--- src/rtl/retire_stage.sv ---
// ---------------------------------------------------------------------------
// retire_stage
//
// Retires up to N in-order instructions per cycle from the ROB commit packet.
// It keeps the committed (architectural) register map, hands superseded
// physical registers back to the free list, counts retirements and stops the
// machine on halt or illegal.
//
// Commit packet layout: N entries of ENTRY_WIDTH bits, slot 0 (oldest) in the
// least significant entry. Within one entry, from LSB upwards:
//   [PRN_WIDTH-1:0]        dest_prn   new physical register for dest_arn
//   [ARN_WIDTH-1:0]        dest_arn   architectural destination (0 = none)
//   [31:0]                 pc
//   [0]                    illegal
//   [0]                    halt
//   [0]                    success    0 = mispredicted branch
//   [0]                    executed   entry has completed
//
// Ports
//   clock          in   1                    clock
//   reset          in   1                    synchronous, active-high
//   rob_ct_packet  in   N*ENTRY_WIDTH        commit entries, slot 0 oldest
//   squash         in   1                    ROB flush, same cycle as packet
//   retire_valid   out  N                    slot i retired last cycle
//   retire_pc      out  N*32                 PC of each retired slot
//   free_valid     out  N                    free_prn[i] returns to free list
//   free_prn       out  N*PRN_WIDTH          superseded physical registers
//   arch_map       out  ARCH_REGS*PRN_WIDTH  committed arch -> PRN map
//   recover_valid  out  1                    pulse: arch_map usable for recovery
//   halted         out  1                    machine stopped (sticky)
//   illegal        out  1                    stopped on illegal (sticky)
//   retire_count   out  64                   total retired instructions
// ---------------------------------------------------------------------------
module retire_stage #(
    parameter int N           = 2,
    parameter int PRN_WIDTH   = 6,
    parameter int ARCH_REGS   = 32,
    localparam int ARN_WIDTH   = $clog2(ARCH_REGS),
    localparam int ENTRY_WIDTH = PRN_WIDTH + ARN_WIDTH + 36
) (
    input  logic                           clock,
    input  logic                           reset,
    input  logic [N*ENTRY_WIDTH-1:0]       rob_ct_packet,
    input  logic                           squash,
    output logic [N-1:0]                   retire_valid,
    output logic [N*32-1:0]                retire_pc,
    output logic [N-1:0]                   free_valid,
    output logic [N*PRN_WIDTH-1:0]         free_prn,
    output logic [ARCH_REGS*PRN_WIDTH-1:0] arch_map,
    output logic                           recover_valid,
    output logic                           halted,
    output logic                           illegal,
    output logic [63:0]                    retire_count
);

    // Field offsets inside one commit entry
    localparam int PRN_LSB      = 0;
    localparam int ARN_LSB      = PRN_WIDTH;
    localparam int PC_LSB       = PRN_WIDTH + ARN_WIDTH;
    localparam int ILLEGAL_BIT  = PC_LSB + 32;
    localparam int HALT_BIT     = PC_LSB + 33;
    localparam int SUCCESS_BIT  = PC_LSB + 34;
    localparam int EXECUTED_BIT = PC_LSB + 35;

    typedef enum logic {
        ST_RUN,
        ST_HALTED
    } state_t;

    // ------------------------------------------------------------------
    // Unpacked view of the commit packet
    // ------------------------------------------------------------------
    logic [N-1:0]           slot_executed;
    logic [N-1:0]           slot_success;
    logic [N-1:0]           slot_halt;
    logic [N-1:0]           slot_illegal;
    logic [31:0]            slot_pc  [N];
    logic [ARN_WIDTH-1:0]   slot_arn [N];
    logic [PRN_WIDTH-1:0]   slot_prn [N];

    generate
        for (genvar gi = 0; gi < N; gi++) begin : g_unpack
            localparam int BASE = gi * ENTRY_WIDTH;
            assign slot_executed[gi] = rob_ct_packet[BASE + EXECUTED_BIT];
            assign slot_success[gi]  = rob_ct_packet[BASE + SUCCESS_BIT];
            assign slot_halt[gi]     = rob_ct_packet[BASE + HALT_BIT];
            assign slot_illegal[gi]  = rob_ct_packet[BASE + ILLEGAL_BIT];
            assign slot_pc[gi]       = rob_ct_packet[BASE + PC_LSB +: 32];
            assign slot_arn[gi]      = rob_ct_packet[BASE + ARN_LSB +: ARN_WIDTH];
            assign slot_prn[gi]      = rob_ct_packet[BASE + PRN_LSB +: PRN_WIDTH];
        end
    endgenerate

    // ------------------------------------------------------------------
    // State
    // ------------------------------------------------------------------
    state_t                 state_reg;
    logic [PRN_WIDTH-1:0]   arch_map_reg [ARCH_REGS];
    logic [N-1:0]           retire_valid_reg;
    logic [31:0]            retire_pc_reg [N];
    logic [N-1:0]           free_valid_reg;
    logic [PRN_WIDTH-1:0]   free_prn_reg [N];
    logic                   recover_valid_reg;
    logic                   halted_reg;
    logic                   illegal_reg;
    logic [63:0]            retire_count_reg;

    // ------------------------------------------------------------------
    // Retirement decision and map update for this cycle
    // ------------------------------------------------------------------
    logic [N-1:0]           retire_mask_next;
    logic [31:0]            retire_pc_next [N];
    logic [N-1:0]           free_valid_next;
    logic [PRN_WIDTH-1:0]   free_prn_next [N];
    logic [PRN_WIDTH-1:0]   arch_map_next [ARCH_REGS];
    logic [63:0]            retire_add_next;
    logic                   stop_hit_next;
    logic                   illegal_hit_next;
    logic                   recover_valid_next;

    always_comb begin
        // "open" stays 1 while every older slot retired and none of them
        // ended the retire group (halt, illegal or mispredict).
        logic open;
        open               = (state_reg == ST_RUN);
        retire_mask_next   = '0;
        free_valid_next    = '0;
        retire_add_next    = '0;
        stop_hit_next      = 1'b0;
        illegal_hit_next   = 1'b0;
        arch_map_next      = arch_map_reg;
        for (int i = 0; i < N; i++) begin
            retire_pc_next[i] = '0;
            free_prn_next[i]  = '0;
        end

        for (int i = 0; i < N; i++) begin
            if (open && slot_executed[i]) begin
                retire_mask_next[i] = 1'b1;
                retire_pc_next[i]   = slot_pc[i];
                retire_add_next     = retire_add_next + 64'd1;
                // Reading arch_map_next (not arch_map_reg) chains same-arn
                // writes inside one cycle: a younger slot frees the PRN an
                // older slot installed a moment earlier.
                if (slot_arn[i] != '0) begin
                    free_valid_next[i]          = 1'b1;
                    free_prn_next[i]            = arch_map_next[slot_arn[i]];
                    arch_map_next[slot_arn[i]]  = slot_prn[i];
                end
                if (slot_halt[i] || slot_illegal[i]) begin
                    stop_hit_next = 1'b1;
                end
                if (slot_illegal[i]) begin
                    illegal_hit_next = 1'b1;
                end
                open = slot_success[i] && !slot_halt[i] && !slot_illegal[i];
            end else begin
                open = 1'b0;
            end
        end

        recover_valid_next = squash && (state_reg == ST_RUN);
    end

    // ------------------------------------------------------------------
    // Registered FSM and outputs
    // ------------------------------------------------------------------
    always_ff @(posedge clock) begin
        if (reset) begin
            state_reg         <= ST_RUN;
            retire_valid_reg  <= '0;
            free_valid_reg    <= '0;
            recover_valid_reg <= 1'b0;
            halted_reg        <= 1'b0;
            illegal_reg       <= 1'b0;
            retire_count_reg  <= '0;
            for (int i = 0; i < N; i++) begin
                retire_pc_reg[i] <= '0;
                free_prn_reg[i]  <= '0;
            end
            for (int r = 0; r < ARCH_REGS; r++) begin
                arch_map_reg[r] <= PRN_WIDTH'(r);
            end
        end else begin
            case (state_reg)
                ST_RUN: begin
                    if (stop_hit_next) begin
                        state_reg <= ST_HALTED;
                    end
                end
                default: begin
                    state_reg <= ST_HALTED;
                end
            endcase
            // In HALTED the retire mask is empty, so everything below
            // naturally freezes or clears.
            retire_valid_reg  <= retire_mask_next;
            free_valid_reg    <= free_valid_next;
            recover_valid_reg <= recover_valid_next;
            halted_reg        <= halted_reg | stop_hit_next;
            illegal_reg       <= illegal_reg | illegal_hit_next;
            retire_count_reg  <= retire_count_reg + retire_add_next;
            for (int i = 0; i < N; i++) begin
                retire_pc_reg[i] <= retire_pc_next[i];
                free_prn_reg[i]  <= free_prn_next[i];
            end
            arch_map_reg <= arch_map_next;
        end
    end

    // ------------------------------------------------------------------
    // Output packing
    // ------------------------------------------------------------------
    generate
        for (genvar gi = 0; gi < N; gi++) begin : g_slot_out
            assign retire_pc[gi*32 +: 32]              = retire_pc_reg[gi];
            assign free_prn[gi*PRN_WIDTH +: PRN_WIDTH] = free_prn_reg[gi];
        end
        for (genvar gi = 0; gi < ARCH_REGS; gi++) begin : g_map_out
            assign arch_map[gi*PRN_WIDTH +: PRN_WIDTH] = arch_map_reg[gi];
        end
    endgenerate

    assign retire_valid  = retire_valid_reg;
    assign free_valid    = free_valid_reg;
    assign recover_valid = recover_valid_reg;
    assign halted        = halted_reg;
    assign illegal       = illegal_reg;
    assign retire_count  = retire_count_reg;

endmodule
--- config.mk ---
export PLATFORM = ihp-sg13g2
export DESIGN_NAME = retire_stage
export DESIGN_NICKNAME = d
export VERILOG_FILES = /design/src/rtl/retire_stage.sv
export SDC_FILE = /design/constraint.sdc
export NUM_CORES = 1
export LEC_CHECK = 0
export ABC_CLOCK_PERIOD_IN_PS = 2700
export BUFFER_PORTS_ARGS = -buffer_cell sg13g2_buf_2
export CAP_MARGIN = 20
export CORE_ASPECT_RATIO = 0.9
export CORE_MARGIN = 20
export CORE_UTILIZATION = 30
export CTS_BUF_LIST = sg13g2_buf_2 sg13g2_buf_4 sg13g2_buf_8
export DETAILED_ROUTE_END_ITERATION = 8
export GPL_TIMING_DRIVEN = 0
export PLACE_DENSITY = 0.54
export SYNTH_ARGS = -nofsm -noshare
export SYNTH_HDL_FRONTEND = slang
export SYNTH_SLANG_ARGS = --single-unit
--- constraint.sdc ---
create_clock -name clock -period 2.7 [get_ports clock]
set_input_delay 0.135 -clock clock [delete_from_list [all_inputs] [get_ports clock]]
set_output_delay 0.135 -clock clock [all_outputs]
set_load 0.02 [all_outputs]
==> results of run 1 <==
==> layer usage <==
metal	part of all wire (%)	vias to the layer above	global-route usage [%]	wire [um]
Metal1	-	8876	-	-
Metal2	41	9054	26.7	60800
Metal3	45	1507	21.4	67000
Metal4	9.8	306	2.14	14400
Metal5	3.9	-	1.31	5760
==> final cells by class <==
class	count	area, um^2
timing repair buffer	588	5590
multi-input combinational	1393	16500
tie	340	2470
sequential	334	16400
fill	7322	71100
clock inverter	6	34.5
buffer	246	2100
inverter	18	98.0
clock buffer	58	1370
==> cell usage in the layout, fill, tap and decap left out, types with 68 or more instances in the layout <==
cell,instances
nor2_1,298
a22oi_1,111
tiehi,334
or2_1,90
nand2_1,68
nor3_1,127
buf_2,447
dfrbpq_1,334
mux2_1,272
buf_1,306
and2_1,78
==> power by group <==
group	switching (uW)	internal (uW)	total, uW
registers	22.2	6590	6610
clock network	1370	1590	2960
logic	592	313	905
==> worst min-delay path by stage <==
stage	start	slack, ns	to
after floorplan	rob_ct_packet[11]	0.22	retire_pc_reg[0][0]$_SDFF_PP0_
after global placement	halted$_SDFF_PP0_	0.28	halted$_SDFF_PP0_
after detailed placement	halted$_SDFF_PP0_	0.28	halted$_SDFF_PP0_
after CTS	rob_ct_packet[90]	0.02	illegal$_SDFF_PP0_
after global routing	rob_ct_packet[90]	0.03	illegal$_SDFF_PP0_
final	rob_ct_packet[90]	0.06	illegal$_SDFF_PP0_
==> worst max-delay path: cells and delay by family <==
kind | cells | cell delay [ns]
mux | 1 | 0.45
buf+inv | 6 | 1.66
compound gates | 2 | 0.64
==> kinds of logic after synthesis <==
kind of cell / count (synthesis) / synth area share [%]
and+or+nand+nor: 836 / 20.7
DFF: 334 / 46.6
muxes: 314 / 18.6
buffers and inverters: 264 / 6.27
AOI/OAI and AO/OA: 199 / 5.85
xor gates and xnor gates: 44 / 1.82
other: 2 / 0.0414
==> metrics by stage <==
| stage | utilization (%) | setup TNS, ns |
|---|---|---|
| floorplan | - | 0 |
| global placement | 35.6 | 0 |
| detailed placement | 36.4 | -1.03 |
| CTS | 38.5 | 0 |
| global route | 38.5 | 0 |
| finish | 38.5 | -0.0623 |
==> timing repair <==
| item | 4_1_cts | 5_1_grt |
|---|---|---|
| gates resized for setup | 0 | 0 |
| endpoints found under the hold margin | 65 | 0 |
| hold buffers | 65 | 0 |
==> results.cfg, run 1 <==
[power]
finalPower_uw = 10500
p_leak_uw = 4.67
power_density_mw_per_mm2 = 235
max-vdd-ir-drop_uv = 4230

[clocking]
clock_latency_ns = 0.35
cts_num_sinks = 334
clockBufferDepth = 3
cts_setup_buffers = 0
cts_buffers = 52
clkSlewWorstSetupHoldPaths_ns = 0.03
clock-root-buffer = buf_8
cts_tree = done
cts_max_level = 3

[floorplan]
rows = 85
die_area_mm2 = 0.146
io_pins = 436
num_tap_cells = 0
start_util_pct = 30.3
core_region_area_mm2 = 0.116
die_width_um = 400
die_h_um = 364

[final_layout]
final_cell_area_mm2 = 0.0445
area_delta_synth_final_pct = 26.9
instances_no_fill = 2983
drive_gt1_share_pct = 18.0
largest_reg_flops = 186
diodes = 0
fin_nets = 3070

[global_route]
first_global_vias = 19118
grt_usage_pct = 12.8
grt_first_pass_wirelength_mm = 193
grt_max_degree = 9
antenna_found_initial = 1
grt.overflow.total = 0

[logic_synthesis]
yosysTopAreaCell = dfrbpq_1
synthDistinctLibCells = 37
netlist_area_mm2 = 0.0351
syn_area_per_cell_um2 = 17.6
synth-seq-cells = 334
yosysWarningCount = 1
synth_top_cells_by_area = dfrbpq_1 (47%), mux2_1 (14%), nor2_1 (6.2%)
synth_ff_type = dfrbpq_1
synthTopCellsByCount = dfrbpq_1 (334), nor2_1 (298), mux2_1 (272)
yosysSeqAreaShare_pct = 46.6
syn_inst = 1993
netlist.area_leader.share_pct = 46.6
synthMostInstantiatedCell = dfrbpq_1

[status]
status = complete, but fails checks
violations = setup timing

[worst_setup_path]
crit_path_start = rob_ct_packet[6]
cpPeakStageDelay_ns = 0.53
cpMaxStageDelayCell = buf_1
worstSetupEndpointType = register
arrival_ns = 2.91
reg2reg_from = state_reg$_SDFF_PP0_
reg2reg_setup_slack_ns = 0.18
ff2ff_path_depth = 12
worstSetupStartpointType = input port
cp_cell_sequence = buf_4, buf_1, buf_1, buf_1, buf_2, buf_1, mux4_1, a221oi_1, a21oi_1
worstSetupPathType = input port to register
crit_end = free_prn_reg[0][3]$_SDFF_PP0_
r2r-end = free_prn_reg[0][7]$_SDFF_PP0_
cp_common_cell = buf_1
cp.required_ns = 2.86
critical_path.max_fanout = 8

[drt]
wire_per_inst_um = 49.6
antenna_left = 0
dr.pass1.iters = 5
totalWireLength_mm = 148
drt_iter0_drc = 1966
drc = 0
vias = 19743
via_per_inst = 6.62

[worst_hold_path]
worstHoldPathCells = 3
min_path_type = input port to register

[placement]
dp_hpwl_mm = 123
place_inst = 2854
placed_area_mm2 = 0.0421
gp_congestion = 0.710
dpl_worst_slack_ns = -0.216
io_buffers = 406

[sta]
fin_hold_ws_ns = 0.0566
period_needed_ns = 2.75
clock_skew_ns = 0.0219
min_period_over_period_pct = 102
rsz0062_at_grt = no
timing.fmax_mhz = 363
hold_viol = 0
drv_fanout = 0
worst_pin_slew_ns = 0.698
slew_violations = 0
setup_viol = 2
slew_headroom_pct = 72.1
worst_slack_ns = -0.0512

[run]
cap_violations = 0
(Power assumes the default switching activity.)
==> run 2: changes to the inputs <==
--- a/config.mk
+++ b/config.mk
@@ -8,13 +8,16 @@
 export ABC_CLOCK_PERIOD_IN_PS = 2700
 export BUFFER_PORTS_ARGS = -buffer_cell sg13g2_buf_2
 export CAP_MARGIN = 20
+export CELL_PAD_IN_SITES_DETAIL_PLACEMENT = 1
+export CELL_PAD_IN_SITES_GLOBAL_PLACEMENT = 1
 export CORE_ASPECT_RATIO = 0.9
 export CORE_MARGIN = 20
 export CORE_UTILIZATION = 30
 export CTS_BUF_LIST = sg13g2_buf_2 sg13g2_buf_4 sg13g2_buf_8
 export DETAILED_ROUTE_END_ITERATION = 8
 export GPL_TIMING_DRIVEN = 0
-export PLACE_DENSITY = 0.54
+export MAX_ROUTING_LAYER = Metal4
+export PLACE_DENSITY = 0.63
 export SYNTH_ARGS = -nofsm -noshare
 export SYNTH_HDL_FRONTEND = slang
 export SYNTH_SLANG_ARGS = --single-unit
==> run 2 against run 1 <==
The run now ends clean. Sequential share of layout area hardly changed. Core utilization about the same. Clock power barely moved. Critical path type is now register to register. Largest power group unchanged.
==> results.cfg, run 2 (synthesized netlist as in run 1, its figures left out) <==
[clocking]
cts_max_level = 3
cts_num_sinks = 334
cts_buffers = 52
cts_tree = done
clkSlewWorstSetupHoldPaths_ns = 0.04
clock_latency_ns = 0.35
clock-root-buffer = buf_8
clockBufferDepth = 3

[drt]
antenna_left = 0
metal3_length_mm = 78.2
wirelength_metal2_mm = 69.3
totalWireLength_mm = 158
dr.pass1.iters = 6
wl_metal4_mm = 10.9
via_per_inst = 6.73
drt_iter0_drc = 2129
drc = 0
wire_per_inst_um = 53.1
vias = 20067

[placement]
placed_area_mm2 = 0.0421
gp_congestion = 0.859
dpl_worst_slack_ns = -0.0699
place_inst = 2854
dp_hpwl_mm = 131
io_buffers = 406

[final_layout]
largest_reg_flops = 186
final_cell_area_mm2 = 0.0446
ff_latch_area_mm2 = 0.0164
multi_input_area_mm2 = 0.0165
fin_nets = 3070
area_delta_synth_final_pct = 27.1
fill_cells = 8146
diodes = 0
drive_gt1_share_pct = 18.2
final_cell_mix = buf_2 (448), dfrbpq_1 (334), tiehi (334), buf_1 (305), nor2_1 (298)
instances_no_fill = 2981
final_common_cell = buf_2

[worst_setup_path]
path_buf_inv = 5
cp_cell_sequence = buf_8, nand2b_1, buf_2, buf_2, buf_1, nor3_1, buf_1, mux2_1, a22oi_1, nand4_1, nor4_1, nor2_1
critical_path.max_fanout = 8
worstSetupEndpointType = register
worstSetupPathType = register to register
worst_path_dominant_cell_family = simple AND/OR/NAND/NOR gates
cpPeakStageDelay_ns = 0.36
cp.required_ns = 2.91
worstSetupStartpointType = register
arrival_ns = 2.87
cpMaxStageDelayCell = nor4_1

[sta]
hold_viol = 0
timing.setup.tns_ns = 0
slew_headroom_pct = 71.3
setup_viol = 0
drv_fanout = 0
slew_violations = 0
fin_hold_ws_ns = 0.0564
period_needed_ns = 2.66
min_period_over_period_pct = 98.6
worst_slack_ns = 0.0385
timing.fmax_mhz = 376
rsz0062_at_grt = no
worst_pin_slew_ns = 0.721
clock_skew_ns = 0.0183

[run]
cap_violations = 0

[global_route]
grt.overflow.total = 0
first_global_vias = 19959
grt_usage_pct = 18.9
grt_max_degree = 9
antenna_found_initial = 0
grt_first_pass_wirelength_mm = 209

[power]
power_density_mw_per_mm2 = 236
max-vdd-ir-drop_uv = 3630
p_leak_uw = 4.42

[floorplan]
die_h_um = 364
rows = 85
die_width_um = 400
die_area_mm2 = 0.146
core_region_area_mm2 = 0.116
io_pins = 436
start_util_pct = 30.3
num_tap_cells = 0

[worst_hold_path]
min_path_type = input port to register

[status]
status = finished clean
==> run 2: cell count changes in the layout (fill, tap and decap cells not counted), sizes merged <==
cell	change
inv	-3
buf	+1
==> run 2: routing by layer <==
layer | global-route usage (%) | part of all wire (%) | vias to the layer above
Metal5 | - | 0 | -
Metal4 | 0.471 | 6.9 | 0
Metal3 | 24.4 | 49 | 1293
Metal2 | 30.4 | 44 | 9897
Metal1 | - | - | 8877
==> run 2: per-stage QoR <==
step,util (%),total power (uW)
after floorplan,-,7080
after global placement,35.6,7410
after detailed placement,36.4,7490
after CTS,38.5,10500
after global routing,38.5,10800
final,38.5,10500
==> run 2: final timing paths <==
check                                          start                              to  slack, ns  cells after the start
worst min register to register     halted$_SDFF_PP0_               halted$_SDFF_PP0_       0.31                      2
worst min-delay path               rob_ct_packet[43]              illegal$_SDFF_PP0_       0.06                      3
worst max-delay path            state_reg$_SDFF_PP0_  free_prn_reg[0][10]$_SDFF_PP0_       0.04                     12
worst max register to register  state_reg$_SDFF_PP0_  free_prn_reg[0][10]$_SDFF_PP0_       0.04                     12
==> run 2: where the power goes <==
group	internal, uW	switching, uW
registers	6590	23.7
clock network	1610	1370
logic	313	624
total	8510	2010
==> run 2: cell type report <==
class | count | area share [%]
Tie cell | 340 | 5.54
Clock inverter | 3 | 0.0407
Sequential cell | 334 | 36.7
Inverter | 18 | 0.220
Timing Repair Buffer | 588 | 12.6
Clock buffer | 59 | 3.12
Multi-Input combinational cell | 1393 | 37.1
Buffer | 246 | 4.71
==> run 2: worst register-to-register path: cells and delay by family, from the launching register on <==
kind                   cells  stage delay [ns]
AO/OA/AOI/OAI              1             0.14
buffers and inverters      5             0.88
flip-flops                 1             0.18
multiplexers               1             0.28
AND/OR/NAND/NOR            5             1.05
==> run 2: repair_timing <==
item	CTS	global route
hold endpoints to repair	65	0
gates resized for setup	0	4
hold buffers	65	0
endpoints found under the setup margin	0	6
setup buffers	0	0
==> run 3: changes to the inputs <==
--- a/config.mk
+++ b/config.mk
@@ -10,7 +10,7 @@
 export CAP_MARGIN = 20
 export CELL_PAD_IN_SITES_DETAIL_PLACEMENT = 1
 export CELL_PAD_IN_SITES_GLOBAL_PLACEMENT = 1
-export CORE_ASPECT_RATIO = 0.9
+export CORE_ASPECT_RATIO = 0.75
 export CORE_MARGIN = 20
 export CORE_UTILIZATION = 30
 export CTS_BUF_LIST = sg13g2_buf_2 sg13g2_buf_4 sg13g2_buf_8
==> run 3 against run 2 <==
The flow now finishes with violations (setup timing). Core utilization up 0.21 points. Final area down 0.17%. Via count unchanged. Sequential power about the same. Power about the same. Sequential share of layout area up 0.063 points. Maximum frequency down 2.4%. Routed wire length up 0.28%. Global-route usage down 0.17 points. Sequential cell count unchanged. Non-clock buffer count unchanged. Setup slack worse by 0.065 ns. Critical endpoint is now free_prn_reg[0][11]$_SDFF_PP0_. Highest routed layer unchanged.
==> results.cfg, run 3 (synthesized netlist as in run 1, its figures left out) <==
[worst_setup_path]
worst_path_dominant_cell_family = simple AND/OR/NAND/NOR gates
cpPeakStageDelay_ns = 0.38
critical_path.max_fanout = 8
cpMaxStageDelayCell = nor4_1
path_buf_inv = 5
cp_cell_sequence = buf_8, nand3b_1, buf_2, buf_2, buf_1, nor4_1, buf_1, mux2_1, a22oi_1, nand4_1, nor4_2, nor2_1
worstSetupPathType = register to register
worstSetupEndpointType = register
worstSetupStartpointType = register
crit_path_start = state_reg$_SDFF_PP0_
cp.required_ns = 2.92
reg2reg_from = state_reg$_SDFF_PP0_
arrival_ns = 2.95

[sta]
slew_violations = 0
slew_headroom_pct = 71.0
timing.fmax_mhz = 367
setup_viol = 1
worst_slack_ns = -0.0268
rsz0062_at_grt = no
min_period_over_period_pct = 101
hold_viol = 0
clock_skew_ns = 0.0266
worst_pin_slew_ns = 0.728
period_needed_ns = 2.73
drv_fanout = 0
timing.setup.tns_ns = -0.0268

[final_layout]
final_common_cell = buf_2
diodes = 0
fin_nets = 3069
drive_gt1_share_pct = 18.0
area_delta_synth_final_pct = 26.8
largest_reg_flops = 186
final_cell_area_mm2 = 0.0445
fin_util_pct = 38.7
final_cell_mix = buf_2 (448), dfrbpq_1 (334), tiehi (334), buf_1 (305), nor2_1 (298)

[drt]
dr.pass1.iters = 5
drt_iter0_drc = 2285
wl_metal4_mm = 9.94
wire_per_inst_um = 53.3
via_per_inst = 6.74
vias = 20067
drc = 0
metal3_length_mm = 77.3
antenna_left = 0
totalWireLength_mm = 159
wirelength_metal2_mm = 71.6

[floorplan]
num_tap_cells = 0
start_util_pct = 30.5
core_region_area_mm2 = 0.115
die_area_mm2 = 0.146
die_width_um = 435
die_h_um = 336
rows = 77
io_pins = 436

[placement]
placed_area_mm2 = 0.0421
gp_congestion = 0.866
io_buffers = 406
dp_hpwl_mm = 131
dpl_worst_slack_ns = -0.100

[power]
power_density_mw_per_mm2 = 236
p_leak_uw = 4.37
max-vdd-ir-drop_uv = 7790

[global_route]
first_global_vias = 19619
antenna_found_initial = 0
grt_first_pass_wirelength_mm = 207
grt.overflow.total = 0
grt_max_degree = 9
grt_usage_pct = 18.7

[worst_hold_path]
min_path_type = input port to register
min_from = rob_ct_packet[90]

[status]
status = complete, but fails checks
violations = setup timing

[clocking]
clock-root-buffer = buf_8
clockBufferDepth = 3
cts_buffers = 51
cts_tree = done
cts_max_level = 3
clkSlewWorstSetupHoldPaths_ns = 0.04
cts_num_sinks = 334
clock_latency_ns = 0.35

[run]
cap_violations = 0
run 3: tightest hold or removal path: stages:
cell and delay [ns]:
buf_2 0.06, a221oi_1 0.07, nor2_1 0.06
run 3: routing by layer:
layer   global-route usage [%]  vias to the layer above  part of all wire, %
Metal5                       -                        -                    0
Metal4                   0.115                        0                  6.3
Metal3                    24.2                     1322                   49
Metal2                    30.5                     9869                   45
Metal1                       -                     8876                    -
run 3: power breakdown:
group	internal [uW]	switching, uW
clock	1560	1420
combinational	313	620
sequential	6580	22.6
total	8450	2060
run 3: layout make-up:
cell class | count | area [um^2]
Multi-Input combinational cell | 1393 | 16500
Clock inverter | 2 | 10.9
Inverter | 18 | 98.0
Tie cell | 340 | 2470
Sequential cell | 334 | 16400
Timing Repair Buffer | 588 | 5600
Fill cell | 8078 | 70300
Buffer | 246 | 2100
Clock buffer | 57 | 1340
run 3: final timing paths:
path         depth (start not counted)                             end  slack, ns
max                                 12  free_prn_reg[0][11]$_SDFF_PP0_      -0.03
min                                  3              illegal$_SDFF_PP0_       0.06
max reg2reg                         12  free_prn_reg[0][11]$_SDFF_PP0_      -0.03
min reg2reg                          2               halted$_SDFF_PP0_       0.30
run 3: metrics by stage:
| step | cells | total power [uW] | hold slack (ns) |
|---|---|---|---|
| final | 2978 | 10500 | 0.0577 |
| after global routing | 2978 | 10700 | 0.00236 |
| after CTS | 2978 | 10500 | 0.0104 |
| after detailed placement | 2854 | 7480 | 0.287 |
| after global placement | 2737 | 7410 | 0.284 |
| after floorplan | 2331 | 7080 | 0.222 |
run 3: what timing repair did:
action                                  CTS  global route
hold buffers                             65             0
setup buffers                             0             0
endpoints found under the setup margin    0             5
gates resized for setup                   0             2
endpoints found under the hold margin    65             0
